### config.mk
export PLATFORM = ihp-sg13g2
export DESIGN_NAME = trace_event_sampler_flat
export DESIGN_NICKNAME = d
export VERILOG_FILES = /design/src/rtl/trace_event_sampler_pkg.sv /design/src/rtl/trace_event_sampler_if.sv /design/src/rtl/trace_evsamp_fifo.sv /design/src/rtl/trace_event_sampler.sv /design/src/flat_wrapper.sv
export SDC_FILE = /design/constraint.sdc
export NUM_CORES = 1
export LEC_CHECK = 0
export BUFFER_PORTS_ARGS = -buffer_cell sg13g2_buf_2
export CORE_MARGIN = 25
export CORE_UTILIZATION = 45
export DETAILED_ROUTE_END_ITERATION = 8
export SLEW_MARGIN = 20
export SYNTH_ARGS = -nofsm -noshare
export SYNTH_HDL_FRONTEND = slang
export SYNTH_SLANG_ARGS = --single-unit
### constraint.sdc
create_clock -name clk -period 3.8 [get_ports clk]
set_input_delay 0.38 -clock clk [delete_from_list [all_inputs] [get_ports clk]]
set_output_delay 0.38 -clock clk [all_outputs]
set_load 0.05 [all_outputs]
### src/rtl/trace_event_sampler_pkg.sv
// Shared constants for the trace event sampler and the downstream checker.
// Event word layout is {time, vec}; its width is ev_w(TS_W).
package trace_event_sampler_pkg;

  localparam int EV_VEC_W = 4;
  localparam int DROP_W   = 8;

  function automatic int ev_w(int ts_w);
    return ts_w + EV_VEC_W;
  endfunction

endpackage

### src/rtl/trace_event_sampler_if.sv
// Event stream from sampler to checker: FIFO head plus valid/ready.
// A pop happens on any edge where ev_valid and ev_ready are both high.
interface trace_event_sampler_if
  import trace_event_sampler_pkg::*;
#(
  parameter int TS_W = 17
);

  logic                ev_valid;
  logic                ev_ready;
  logic [EV_VEC_W-1:0] ev_vec;
  logic [TS_W-1:0]     ev_time;

  modport master (
    output ev_valid,
    output ev_vec,
    output ev_time,
    input  ev_ready
  );

  modport slave (
    input  ev_valid,
    input  ev_vec,
    input  ev_time,
    output ev_ready
  );

endinterface

### src/rtl/trace_evsamp_fifo.sv
// Synchronous first-word-fall-through FIFO; head reads as 0 when empty.
// A push into a full FIFO is accepted only when a pop frees a slot on the same edge.
module trace_evsamp_fifo #(
  parameter int W     = 21,
  parameter int DEPTH = 8
) (
  input  logic         clk,
  input  logic         reset,
  input  logic         push_i,
  input  logic [W-1:0] data_i,
  input  logic         pop_i,
  output logic [W-1:0] data_o,
  output logic         full_o,
  output logic         empty_o
);

  localparam int AW = $clog2(DEPTH);

  logic [W-1:0] mem_q [DEPTH];
  logic [AW:0]  wptr_q, wptr_d;
  logic [AW:0]  rptr_q, rptr_d;
  logic [AW:0]  count;
  logic         do_push, do_pop;

  assign count   = wptr_q - rptr_q;
  assign empty_o = (count == '0);
  assign full_o  = (count == (AW+1)'(DEPTH));
  assign do_pop  = pop_i && !empty_o;
  assign do_push = push_i && (!full_o || do_pop);
  assign wptr_d  = wptr_q + (AW+1)'(do_push);
  assign rptr_d  = rptr_q + (AW+1)'(do_pop);
  assign data_o  = empty_o ? '0 : mem_q[rptr_q[AW-1:0]];

  always_ff @(posedge clk) begin
    if (reset) begin
      wptr_q <= '0;
      rptr_q <= '0;
    end else begin
      wptr_q <= wptr_d;
      rptr_q <= rptr_d;
    end
  end

  always_ff @(posedge clk) begin
    if (do_push) mem_q[wptr_q[AW-1:0]] <= data_i;
  end

endmodule

### src/rtl/trace_event_sampler.sv
// Synchronises and debounces {i4,i3,i2,i1}, queueing each accepted change with a timestamp.
// TRACE_EVSAMP_INITIAL_EVENT_EN: also queue the settled starting vector once after reset, at time 0.
module trace_event_sampler
  import trace_event_sampler_pkg::*;
#(
  parameter int TS_W       = 17,
  parameter int DEPTH      = 8,
  parameter int STABLE_CYC = 2
) (
  input  logic                   clk,
  input  logic                   reset,
  input  logic                   i1,
  input  logic                   i2,
  input  logic                   i3,
  input  logic                   i4,
  trace_event_sampler_if.master  ev,
  output logic                   overflow,
  output logic [DROP_W-1:0]      drop_cnt
);

  localparam int SW = $clog2(STABLE_CYC + 1) + 1;
  localparam int EW = ev_w(TS_W);

  logic [EV_VEC_W-1:0] raw;
  logic [EV_VEC_W-1:0] s1_q, s2_q;
  logic [EV_VEC_W-1:0] acc_q, acc_d;
  logic [EV_VEC_W-1:0] cand_q, cand_d;
  logic [SW-1:0]       stab_q, stab_d, stab_inc;
  logic [TS_W-1:0]     ts_q, push_ts;
  logic                ovf_q, ovf_d;
  logic [DROP_W-1:0]   drop_q, drop_d;
  logic                push, pop, full, empty;
  logic [EW-1:0]       head;

`ifdef TRACE_EVSAMP_INITIAL_EVENT_EN
  logic [1:0] boot_q, boot_d;
`endif

  assign raw = {i4, i3, i2, i1};
  assign pop = ev.ev_valid && ev.ev_ready;

  always_comb begin
    acc_d    = acc_q;
    cand_d   = cand_q;
    stab_d   = '0;
    push     = 1'b0;
    push_ts  = ts_q;
    stab_inc = (s2_q == cand_q) ? stab_q + SW'(1) : SW'(1);
    if (s2_q != acc_q) begin
      cand_d = s2_q;
      if (stab_inc >= SW'(STABLE_CYC)) begin
        push  = 1'b1;
        acc_d = s2_q;
      end else begin
        stab_d = stab_inc;
      end
    end
`ifdef TRACE_EVSAMP_INITIAL_EVENT_EN
    // Wait until the synchroniser holds real input before announcing it.
    boot_d = (boot_q == 2'd3) ? boot_q : boot_q + 2'd1;
    if (boot_q == 2'd2) begin
      push    = 1'b1;
      push_ts = '0;
      acc_d   = s2_q;
      cand_d  = s2_q;
      stab_d  = '0;
    end
`endif
  end

  always_comb begin
    ovf_d  = ovf_q;
    drop_d = drop_q;
    if (push && full && !pop) begin
      ovf_d = 1'b1;
      if (drop_q != '1) drop_d = drop_q + DROP_W'(1);
    end
  end

  always_ff @(posedge clk) begin
    if (reset) begin
      s1_q   <= '0;
      s2_q   <= '0;
      acc_q  <= '0;
      cand_q <= '0;
      stab_q <= '0;
      ts_q   <= '0;
      ovf_q  <= 1'b0;
      drop_q <= '0;
    end else begin
      s1_q   <= raw;
      s2_q   <= s1_q;
      acc_q  <= acc_d;
      cand_q <= cand_d;
      stab_q <= stab_d;
      ts_q   <= ts_q + TS_W'(1);
      ovf_q  <= ovf_d;
      drop_q <= drop_d;
    end
  end

`ifdef TRACE_EVSAMP_INITIAL_EVENT_EN
  always_ff @(posedge clk) begin
    if (reset) boot_q <= '0;
    else       boot_q <= boot_d;
  end
`endif

  trace_evsamp_fifo #(
    .W     (EW),
    .DEPTH (DEPTH)
  ) u_fifo (
    .clk     (clk),
    .reset   (reset),
    .push_i  (push),
    .data_i  ({push_ts, s2_q}),
    .pop_i   (pop),
    .data_o  (head),
    .full_o  (full),
    .empty_o (empty)
  );

  assign ev.ev_valid = !empty;
  assign {ev.ev_time, ev.ev_vec} = head;
  assign overflow = ovf_q;
  assign drop_cnt = drop_q;

endmodule
### src/flat_wrapper.sv
// flat-port wrapper written by rule: the top's interface ports become plain ports
module trace_event_sampler_flat import trace_event_sampler_pkg::*;
#(
  parameter int TS_W       = 17,
  parameter int DEPTH      = 8,
  parameter int STABLE_CYC = 2
)
  (clk, reset, i1, i2, i3, i4, overflow, drop_cnt, ev_ev_valid, ev_ev_vec, ev_ev_time, ev_ev_ready);
  trace_event_sampler_if #(.TS_W(TS_W)) ev_i ();
  input  logic clk;
  input  logic reset;
  input  logic i1;
  input  logic i2;
  input  logic i3;
  input  logic i4;
  output logic overflow;
  output logic [DROP_W-1:0] drop_cnt;
  output wire logic [$bits(ev_i.ev_valid)-1:0] ev_ev_valid;
  output wire logic [$bits(ev_i.ev_vec)-1:0] ev_ev_vec;
  output wire logic [$bits(ev_i.ev_time)-1:0] ev_ev_time;
  input wire logic [$bits(ev_i.ev_ready)-1:0] ev_ev_ready;
  assign ev_ev_valid = ev_i.ev_valid;
  assign ev_ev_vec = ev_i.ev_vec;
  assign ev_ev_time = ev_i.ev_time;
  assign ev_i.ev_ready = ev_ev_ready;
  trace_event_sampler #(.TS_W(TS_W), .DEPTH(DEPTH), .STABLE_CYC(STABLE_CYC)) u_core (.clk(clk), .reset(reset), .i1(i1), .i2(i2), .i3(i3), .i4(i4), .ev(ev_i), .overflow(overflow), .drop_cnt(drop_cnt));
endmodule
[After elaboration in Yosys (flattened, before gate mapping)]
Memory sizes are Yosys's and may differ from the RTL's. A register that Yosys moved wholly into a read port is not among the register bits.
Index checks and enable logic that the tools add are counted.
Cells by class
  $add $sub $neg: 6
  $lt $le $gt $ge: 1
  eq/ne operators: 4
  mux-type cells: 7
  bitwise operators: 1
  reductions and logical operators: 13
Operators by type and width (count)
  $mux 21: 1
  $add 17x1->17 const B: 1
  $add 4x1->4: 2
  $add 8x1->8 const B: 1
  $ne 8x8->1 const B: 1
  $mux 3: 2
  $logic_and 1x1->1: 5
  $eq 4x4->1: 1
  $eq 4x4->1 const B: 1
  $logic_not 4->1: 1
  $mux 1: 4
  $ne 4x4->1: 1
  $reduce_and 2->1: 2
  $sub 4x4->4: 1
  $add 3x1->3 const B: 1
  $ge 3x2->1 const B: 1
  $logic_not 1->1: 3
  $reduce_or 3->1: 1
  $logic_or 1x1->1: 1
  $not 1->1: 1
Word-level totals
  register bits after elaboration: 53
  bits in writable memories: 168
  bits of input ports: 7
  output and inout bits: 31
  word-level logic and storage cells: 43
  memories kept: 1
Memories
  u_core.u_fifo.mem_q: words 8, bits a word 21, rd ports 1, clocked after Yosys merged registers in 1, wr ports 1, RTL line trace_evsamp_fifo.sv:19  | logic [W-1:0] mem_q [DEPTH];

[Depth between registers and ports, before layout]
Gate-level depths: netlist of run 1.
  word-level depth: 9
  depth in mapped cells: 9
  mapped depth without buffers: 7

[Cells and area by module]
Synthesis of run 1 repeated with hierarchy kept, for this count alone.
Unflattened totals
  cell total of the unflattened synthesis: 783
  area, all modules: 19239.9 um^2
Modules (own cells, without submodules)
  trace_evsamp_fifo: instances 1, cells an instance 580, area an instance 15436.9 um^2, seq. area each 8622.0 um^2
  trace_event_sampler: instances 1, cells an instance 203, area an instance 3803.0 um^2, seq. area each 2204.5 um^2

[Worst setup path after synthesis of run 1]
OpenSTA, ideal clock, no wires.
  path type: register -> output
  from: register u_core.u_fifo.rptr_q[0]
  to: output port ev_ev_time[0]
  data arrival time: 1331 ps
  required time: 3420 ps
  path slack: 2089 ps
  stages on the path, launching flop included: 6
  buffers on the path: 2
  cells stage by stage: dfrbpq_1 buf_2 buf_1 mux4_1 nand2_1 a21oi_1
On the way
  cells in the longest elaborated chain, start to end: 3
RTL lines
  from (decl): RTL line trace_evsamp_fifo.sv:21  | logic [AW:0] rptr_q, rptr_d;
  from (signal assigned): RTL line trace_evsamp_fifo.sv:40  | rptr_q <= rptr_d;
  $sub 4x4->4: RTL line trace_evsamp_fifo.sv:25  | assign count = wptr_q - rptr_q;
  $logic_not 4->1: RTL line trace_evsamp_fifo.sv:26  | assign empty_o = (count == '0);
  $mux 21: RTL line trace_evsamp_fifo.sv:32  | assign data_o = empty_o ? '0 : mem_q[rptr_q[AW-1:0]];
  to (decl): RTL line flat_wrapper.sv:20  | output wire logic [$bits(ev_i.ev_time)-1:0] ev_ev_time;
Every way passes these cells.

[Worst setup path in the final report of run 1]
  from: register u_core.u_fifo.rptr_q[0]
  to: output port ev_ev_time[1]
The elaborated chain is that of the path after synthesis.

==> flow_metrics.py, run 1 <==
metrics = {
    "timing": {
        "timing.fmax_ghz": 0.364,
        "period_needed_ns": 2.75,
        "setup_ws_ns": 1.05,
        "setup_tns_ns": 0,
        "rsz0062_at_grt": "no",
        "slew_headroom": 0.650,
        "fin_crit_sh": 0.724,
        "setup_viol": 0,
        "drv_fanout": 0,
        "slew_violations": 0,
        "tightestPinTransition_ns": 0.877,
        "clock_skew_ns": 0.00558,
        "hold_violations": 0,
    },
    "drt": {
        "wl_mm": 29.3,
        "postRouteAntennaNets": 0,
        "wl_per_cell_um": 27.6,
        "vias": 5951,
        "drt_iter0_drc": 216,
        "drc": 0,
        "first_pass_iters": 4,
        "vias_per_cell": 5.61,
    },
    "clock_tree": {
        "clk_pin_slew_ns": 0.03,
        "cts_root_buf": "buf_8",
        "postCtsHoldBufs": 0,
        "tritoncts": "built",
        "numCtsBuffers": 33,
        "clockBufferDepth": 3,
        "post_cts.repair.setup_buffers": 0,
        "clk_latency_ns": 0.30,
        "ctsResizeCount": 0,
        "htreeDepth": 2,
        "cts_sinks": 221,
    },
    "synth": {
        "avgSynthCellArea_um2": 24.4,
        "muxShareOfSynthArea": 0.248,
        "synth_comb_area_leader": "multiplexers",
        "synth-xor-area-share": 0.0263,
        "netlist_area_um2": 18700,
        "synthesis.instances": 768,
        "synth-compound-area-share": 0.0245,
        "yosys.area_share.simple": 0.0797,
        "synth_cell_types": 33,
        "yosysSeqAreaShare": 0.578,
        "synth_seq_cells": 221,
        "yosys_warnings": 1,
    },
    "global_routing": {
        "grt_pass1_vias": 6565,
        "grt_use_total": 0.0602,
        "grt_pass1_wl_mm": 45.8,
        "grt_overflow": 0,
        "antenna_found_initial": 0,
        "grt_start_max_net_pins": 9,
    },
    "finish": {
        "syn2layout_area_growth_pct": 16.7,
        "num_antenna_cells": 0,
        "instances_no_fill": 1060,
        "drive_gt1_frac": 0.0755,
        "nets": 1068,
        "final_cell_mix": "dfrbpq_1 (221), tiehi (221), mux2_1 (168)",
    },
    "worst_hold_path": {
        "holdCritPathClass": "in -> reg",
    },
    "critical_path": {
        "endpoint_kind": "output pin",
        "cp_max_fo": 8,
        "path_common_cell": "buf_1",
        "crit_family": "buffers and inverters",
        "critical_path_required_ns": 3.42,
        "critPathKind": "reg -> out",
        "critPathBufInv": 5,
        "crit_chain": "buf_1 > buf_1 > buf_1 > buf_1 > mux4_1 > nand2_1 > a21oi_1 > buf_2",
        "cpPeakStageDelay_ns": 0.38,
        "slowest_stage": "buf_1",
        "cp-start-kind": "flip-flop",
        "worstPathArrival_ns": 2.37,
    },
    "pwr": {
        "pwr_density_cell_nw_per_um2": 261,
        "peakVddDrop_uv": 6140,
        "p_leak_uw": 1.30,
    },
    "placed_design": {
        "dp_slack_ns": 1.28,
        "place_inst": 1026,
        "port_buffers": 37,
        "gp_congestion": 0.482,
        "dp_hpwl_mm": 20.8,
    },
    "floorplan": {
        "die_w_um": 254,
        "pin_count": 38,
        "initial_core_util": 0.460,
        "die_h_um": 254,
        "rows": 53,
        "core_um2": 40800,
        "die_area_um2": 64600,
        "tap_cells": 0,
    },
    "run": {
        "maxCapViolCount": 0,
    },
    "status": {
        "outcome": "finished clean",
    },
}
worst paths after layout:
path / startpoint / endpoint / slack [ns] / depth (start not counted)
max: u_core.u_fifo.rptr_q[0] / ev_ev_time[1] / 1.05 / 8
min: reset / u_core.drop_cnt[7] / 0.23 / 2
max reg2reg: u_core.s2_q[2] / u_core.u_fifo.mem_q[1][20] / 1.30 / 8
min reg2reg: u_core.s1_q[0] / u_core.s2_q[0] / 0.26 / 1
registers in the layout (all words and copies together), names as in the netlist:
register              count
u_core.u_fifo.wptr_q      4
u_core.u_fifo.mem_q     168
u_core.acc_q              4
u_core.cand_q             4
u_core.overflow           1
u_core.push_ts           17
u_core.s2_q               4
u_core.drop_cnt           8
u_core.s1_q               4
u_core.stab_q             3
u_core.u_fifo.rptr_q      4
per-layer routing:
layer | wire length (um) | global-route usage
Metal2 | 15500 | 0.140
Metal3 | 13700 | 0.104
Metal4 | 98 | 0
Metal5 | 0 | 0
stage by stage:
step	total power [uW]	util	area [um2]	hold WS (ns)
floorplan	3810	-	20300	0.246
global placement	3900	0.502	20500	0.250
detailed placement	3910	0.502	20500	0.249
CTS	5740	0.537	21900	0.203
global route	5860	0.537	21900	0.198
finish	5720	0.537	21900	0.227
cell families after synthesis:
logic type / Yosys count
AO/OA/AOI/OAI: 50
buffers and inverters: 84
flip-flops: 221
AND/OR/NAND/NOR: 167
multiplexers: 210
other: 2
XOR/XNOR: 34
layout make-up:
cell class | count | area, um2
fill | 2143 | 18900
inverter | 11 | 59.9
multi-input combinational | 461 | 7090
tie | 223 | 1620
sequential | 221 | 10800
clock buffer | 34 | 1410
timing repair buffer | 110 | 867
cells in the mapped netlist, drive strengths merged:
master / instances / area share
mux2: 168 / 0.16
o21ai: 10 / 0.0048
dfrbpq: 221 / 0.58
nand4: 9 / 0.0052
buf: 73 / 0.040
tielo: 1 / 0.00039
and4: 4 / 0.0031
tiehi: 1 / 0.00039
mux4: 42 / 0.085
inv: 11 / 0.0032
xnor2: 17 / 0.013
nand2b: 7 / 0.0034
and3: 3 / 0.0020
or3: 3 / 0.0020
nand3b: 1 / 0.00068
a21oi: 40 / 0.020
or2: 1 / 0.00048
nor2: 32 / 0.013
nand2: 61 / 0.024
or4: 2 / 0.0015
xor2: 17 / 0.013
nor4: 6 / 0.0058
nor3: 6 / 0.0037
and2: 3 / 0.0015
nor2b: 13 / 0.0063
nand3: 16 / 0.0077
power breakdown:
group	internal [uW]	switching [uW]
logic	333	252
clock network	1180	652
registers	3270	31.6
No activity file was read; power rests on OpenSTA's default activity.
==> run 2, diff against run 1 <==
clock period = 2.9 ns   (was 3.8 ns; I/O delays follow)
==> run 2 against run 1 <==
Effect of this change: cell area increased by 0.11%; combinational power is 30% higher; via count is 0.52% lower; critical endpoint is now ev_ev_time[3].
==> flow_metrics.py, run 2 (synthesized netlist as in run 1, its figures left out) <==
metrics = {
    "critical_path": {
        "worstRegToRegCells": 7,
        "reg2reg_slack_ns": 0.67,
        "cp_max_fo": 8,
        "cp-start-kind": "flip-flop",
        "critPathKind": "reg -> out",
        "endpoint_kind": "output pin",
        "critical_path_required_ns": 2.61,
        "r2r-start": "u_core.s2_q[3]",
        "timing.rr.end": "u_core.u_fifo.mem_q[2][1]",
        "worstPathArrival_ns": 2.20,
    },
    "global_routing": {
        "busiest_layer": "Metal2",
        "gr-usage-metal3": 0.103,
        "grt_start_max_net_pins": 9,
        "grt_pass1_vias": 6503,
        "metal2_usage": 0.140,
        "grt_pass1_wl_mm": 45.4,
        "grt_overflow": 0,
        "grt_use_total": 0.0598,
        "antenna_found_initial": 0,
        "grtUsagemetal4": 0,
    },
    "clock_tree": {
        "cts_sinks": 221,
        "htreeDepth": 2,
        "numCtsBuffers": 33,
        "cts_root_buf": "buf_8",
        "ctsResizeCount": 0,
        "tritoncts": "built",
        "clk_latency_ns": 0.30,
        "postCtsHoldBufs": 0,
        "clk_pin_slew_ns": 0.03,
        "clockBufferDepth": 3,
        "post_cts.repair.setup_buffers": 0,
    },
    "drt": {
        "drc": 0,
        "drt_iter0_drc": 262,
        "vias_per_cell": 5.57,
        "postRouteAntennaNets": 0,
        "first_pass_iters": 4,
        "vias": 5920,
        "wl_mm": 29.4,
        "wl_per_cell_um": 27.6,
    },
    "placed_design": {
        "port_buffers": 37,
        "dp_hpwl_mm": 21.0,
        "dp_slack_ns": 0.675,
        "place_inst": 1029,
        "gp_congestion": 0.480,
    },
    "status": {
        "outcome": "finished clean",
    },
    "worst_hold_path": {
        "hold_depth": 2,
        "hold_path_startpoint": "i3",
        "holdPathEnd": "u_core.s1_q[2]",
        "holdCritPathClass": "in -> reg",
    },
    "finish": {
        "drive_gt1_frac": 0.0762,
        "nets": 1071,
        "final_cell_mix": "dfrbpq_1 (221), tiehi (221), mux2_1 (168)",
        "instances_no_fill": 1063,
        "largest_reg_flops": 168,
        "nFillCells": 2104,
        "syn2layout_area_growth_pct": 16.8,
        "num_antenna_cells": 0,
    },
    "floorplan": {
        "tap_cells": 0,
        "pin_count": 38,
        "die_h_um": 254,
        "die_area_um2": 64600,
        "initial_core_util": 0.460,
        "core_um2": 40800,
        "die_w_um": 254,
        "rows": 53,
    },
    "pwr": {
        "seq_power_share": 0.578,
        "sw_frac_of_total": 0.164,
        "pwr-share-comb": 0.101,
        "pwr_density_cell_nw_per_um2": 342,
        "p_sw_uw": 1220,
        "p_leak_uw": 1.31,
        "power_uw": 7490,
        "peakVddDrop_uv": 6390,
        "p_int_uw": 6260,
        "clock_power_share": 0.321,
    },
    "timing": {
        "period_needed_ns": 2.49,
        "tightestPinTransition_ns": 0.549,
        "rsz0062_at_grt": "no",
        "hold_violations": 0,
        "holdWs_ns": 0.143,
        "fin_crit_sh": 0.859,
        "setup_tns_ns": 0,
        "drv_fanout": 0,
        "slew_headroom": 0.781,
        "slew_violations": 0,
        "timing.fmax_ghz": 0.402,
        "clock_skew_ns": 0.00729,
        "setup_viol": 0,
        "setup_ws_ns": 0.410,
    },
    "run": {
        "maxCapViolCount": 0,
    },
}
[run 2: cell count changes in the layout (fill, tap and decap cells not counted)]
cell,delta
buf_1,+2
buf_2,+1
[run 2: power by group through the flow]
| stage | registers (uW) | logic (uW) | clock network (uW) |
|---|---|---|---|
| after floorplan | 4340 | 658 | 0 |
| after global placement | 4360 | 758 | 0 |
| after detailed placement | 4360 | 759 | 0 |
| after CTS | 4330 | 761 | 2440 |
| after global routing | 4330 | 811 | 2540 |
| final | 4330 | 758 | 2400 |
[run 2: per-stage QoR]
step,instance area [um2],utilization
floorplan,20300,-
global placement,20500,0.503
detailed placement,20500,0.503
CTS,21900,0.537
global route,21900,0.537
finish,21900,0.537
[run 2: cell type report]
class | count | area (um2) | area share
Sequential cell | 221 | 10800 | 0.494
Clock buffer | 34 | 1410 | 0.0645
Inverter | 11 | 59.9 | 0.00273
Multi-Input combinational cell | 461 | 7090 | 0.324
Timing Repair Buffer | 113 | 891 | 0.0407
Tie cell | 223 | 1620 | 0.0739
[run 2: worst max path at each step]
stage / from / to / slack (ns)
6_report: u_core.u_fifo.rptr_q[0] / ev_ev_time[3] / 0.41
5_1_grt: u_core.u_fifo.rptr_q[1] / ev_ev_time[4] / 0.20
4_1_cts: u_core.u_fifo.rptr_q[0] / ev_ev_time[3] / 0.37
3_5_place_dp: u_core.s2_q[3] / u_core.u_fifo.mem_q[6][10] / 0.67
3_3_place_gp: u_core.u_fifo.rptr_q[1] / ev_ev_time[4] / 0.70
2_1_floorplan: u_core.u_fifo.rptr_q[0] / ev_ev_time[0] / 1.28
[run 2: per-layer routing]
layer,vias up,wire (um),part of all wire
Metal1,3299,-,-
Metal5,-,0,0
Metal3,27,13600,0.46
Metal2,2594,15600,0.53
Metal4,0,93,0.0032
[run 2: critical path: stages (launching register included)]
cell and delay, ns:
dfrbpq_1 0.28, buf_1 0.27, buf_1 0.37, buf_1 0.38, mux4_1 0.31, nand2_1 0.06
a21oi_1 0.08, buf_2 0.15
==> run 3, diff against run 2 <==
ABC_AREA = 1   (was default)
==> run 3 against run 2 <==
Effect of this change: via count grew 41%; global-route usage up 0.91 points; clock power hardly changed; sequential power grew 1%; count of clock-buffer cells in the layout is the same; synthesized cell count increased by 56%; first-iteration DRC count up 33%; register-to-register slack better by 0.16 ns; utilization is 0.068 points lower; area after synthesis grew 1.7%; cell area increased by 2.5%; flip-flop and latch count unchanged.
==> flow_metrics.py, run 3 <==
metrics = {
    "status": {
        "outcome": "finished clean",
    },
    "finish": {
        "mostFrequentLayoutCell": "o21ai_1",
        "num_antenna_cells": 0,
        "postLayoutCellArea_um2": 22400,
        "drive_gt1_frac": 0.0585,
        "final_cell_mix": "o21ai_1 (222), dfrbpq_1 (221), tiehi (221)",
        "largest_reg_flops": 168,
        "nets": 1530,
        "syn2layout_area_growth_pct": 17.7,
    },
    "critical_path": {
        "worstRegToRegCells": 11,
        "critical_path_required_ns": 2.61,
        "critical_path.startpoint": "u_core.u_fifo.rptr_q[1]",
        "worstPathArrival_ns": 2.07,
        "reg2reg_slack_ns": 0.83,
        "r2r-start": "u_core.s2_q[0]",
        "cp_max_fo": 8,
        "crit_end": "ev_ev_time[4]",
        "critPathKind": "reg -> out",
        "endpoint_kind": "output pin",
        "cp-start-kind": "flip-flop",
        "timing.rr.end": "u_core.u_fifo.mem_q[3][5]",
    },
    "global_routing": {
        "grt_use_total": 0.0689,
        "grt_overflow": 0,
        "grt_start_max_net_pins": 9,
        "grt_pass1_vias": 8407,
        "grt_pass1_wl_mm": 53.9,
        "antenna_found_initial": 0,
    },
    "floorplan": {
        "tap_cells": 0,
        "core_um2": 41800,
        "die_area_um2": 65500,
        "die_w_um": 256,
        "pin_count": 38,
        "initial_core_util": 0.456,
        "rows": 54,
        "die_h_um": 256,
    },
    "pwr": {
        "p_sw_uw": 1700,
        "sw_frac_of_total": 0.215,
        "peakVddDrop_uv": 8340,
        "p_leak_uw": 1.31,
        "clock_power_share": 0.303,
        "pwr-share-comb": 0.144,
        "p_int_uw": 6210,
        "seq_power_share": 0.554,
        "pwr_density_cell_nw_per_um2": 353,
    },
    "drt": {
        "drc": 0,
        "wl_per_cell_um": 22.6,
        "wl_mm": 34.3,
        "vias": 8361,
        "postRouteAntennaNets": 0,
        "drt_iter0_drc": 349,
        "dr_wl_metal4_um": 525,
        "wl_metal3_mm": 14.9,
        "first_pass_iters": 4,
        "wirelength_metal2_mm": 18.9,
        "vias_per_cell": 5.49,
    },
    "synth": {
        "synth_common_cells": "o21ai_1 (222), dfrbpq_1 (221), nand2_1 (187)",
        "synth_most_common_cell": "o21ai_1",
        "synth_area_leaders": "dfrbpq_1 (57%), o21ai_1 (11%), nand2_1 (7.1%), a21oi_1 (4.9%), nand2b_1 (4.0%)",
        "avgSynthCellArea_um2": 15.9,
        "yosysTopAreaCellShare": 0.568,
        "synth.largest_area_cell": "dfrbpq_1",
        "netlist_area_um2": 19100,
        "yosysSeqAreaShare": 0.568,
        "synth_seq_cells": 221,
        "synthesis.instances": 1199,
        "synth_cell_types": 29,
        "ys.flop_type": "dfrbpq_1",
        "yosys_warnings": 1,
    },
    "clock_tree": {
        "clk_pin_slew_ns": 0.03,
        "numCtsBuffers": 33,
        "htreeDepth": 2,
        "tritoncts": "built",
        "clk_latency_ns": 0.30,
        "post_cts.repair.setup_buffers": 0,
        "ctsResizeCount": 0,
        "postCtsHoldBufs": 0,
        "clockBufferDepth": 3,
        "cts_root_buf": "buf_8",
        "cts_sinks": 221,
    },
    "timing": {
        "period_needed_ns": 2.36,
        "rsz0062_at_grt": "no",
        "timing.fmax_ghz": 0.423,
        "fin_crit_sh": 0.815,
        "slew_headroom": 0.863,
        "drv_fanout": 0,
        "setup_tns_ns": 0,
        "tightestPinTransition_ns": 0.342,
        "setup_viol": 0,
        "hold_violations": 0,
        "slew_violations": 0,
        "clock_skew_ns": 0.00630,
    },
    "run": {
        "maxCapViolCount": 0,
    },
    "worst_hold_path": {
        "hold_depth": 2,
        "holdCritPathClass": "in -> reg",
    },
    "placed_design": {
        "port_buffers": 37,
        "dp_hpwl_mm": 25.5,
        "gp_congestion": 0.491,
        "placed_cell_area_um2": 21000,
    },
}
## run 3: power by group through the flow
stage	logic (uW)	registers, uW	clock network [uW]
finish	1140	4380	2400
global route	1270	4390	2530
CTS	1140	4380	2430
detailed placement	1130	4420	0
global placement	1120	4420	0
floorplan	814	4400	0
## run 3: final cells by class
class | count | area, um2
Sequential cell | 221 | 10800
Timing Repair Buffer | 154 | 1190
Multi-Input combinational cell | 802 | 6900
Fill cell | 2371 | 19400
Tie cell | 223 | 1620
Inverter | 88 | 494
Clock buffer | 34 | 1410
## run 3: kinds of logic (layout without fill, tap and decap cells)
| group | after synthesis | in the layout | synth area share |
|---|---|---|---|
| other cells | 2 | 223 | 0.000761 |
| compound gates | 324 | 324 | 0.154 |
| simple gates | 466 | 466 | 0.199 |
| flops | 221 | 221 | 0.568 |
| buf+inv | 174 | 276 | 0.0694 |
| xor+xnor | 12 | 12 | 0.00914 |
## run 3: routing by layer
layer / vias to the layer above / part of all wire / global-route usage
Metal5: - / 0 / 0
Metal3: 106 / 0.43 / 0.111
Metal1: 4512 / - / -
Metal4: 0 / 0.015 / 0
Metal2: 3743 / 0.55 / 0.171
## run 3: critical path, stage by stage, from the launching register on
cell      delay (ns)
dfrbpq_1        0.19
inv_1           0.16
buf_1           0.21
buf_1           0.19
buf_1           0.21
buf_1           0.20
a21oi_1         0.07
o21ai_1         0.06
a21oi_1         0.08
nor2_1          0.16
nor2_1          0.09
buf_2           0.15
## run 3: worst min-delay path by stage
| stage | to | from |
|---|---|---|
| global placement | u_core.s2_q[0] | u_core.s1_q[0] |
| detailed placement | u_core.s2_q[0] | u_core.s1_q[0] |
| finish | u_core.s1_q[2] | i3 |
| CTS | u_core.s1_q[2] | i3 |
| floorplan | u_core.s2_q[0] | u_core.s1_q[0] |
| global route | u_core.s1_q[1] | i2 |
## run 3: stage by stage
step,cells,util,total power [uW],worst slack (ns),hold slack (ns)
global route,1522,0.536,8190,0.349,0.109
global placement,1488,0.503,5540,0.832,0.249
CTS,1522,0.536,7950,0.515,0.118
finish,1522,0.536,7910,0.536,0.146
detailed placement,1488,0.503,5550,0.816,0.248
floorplan,1420,-,5210,1.24,0.246
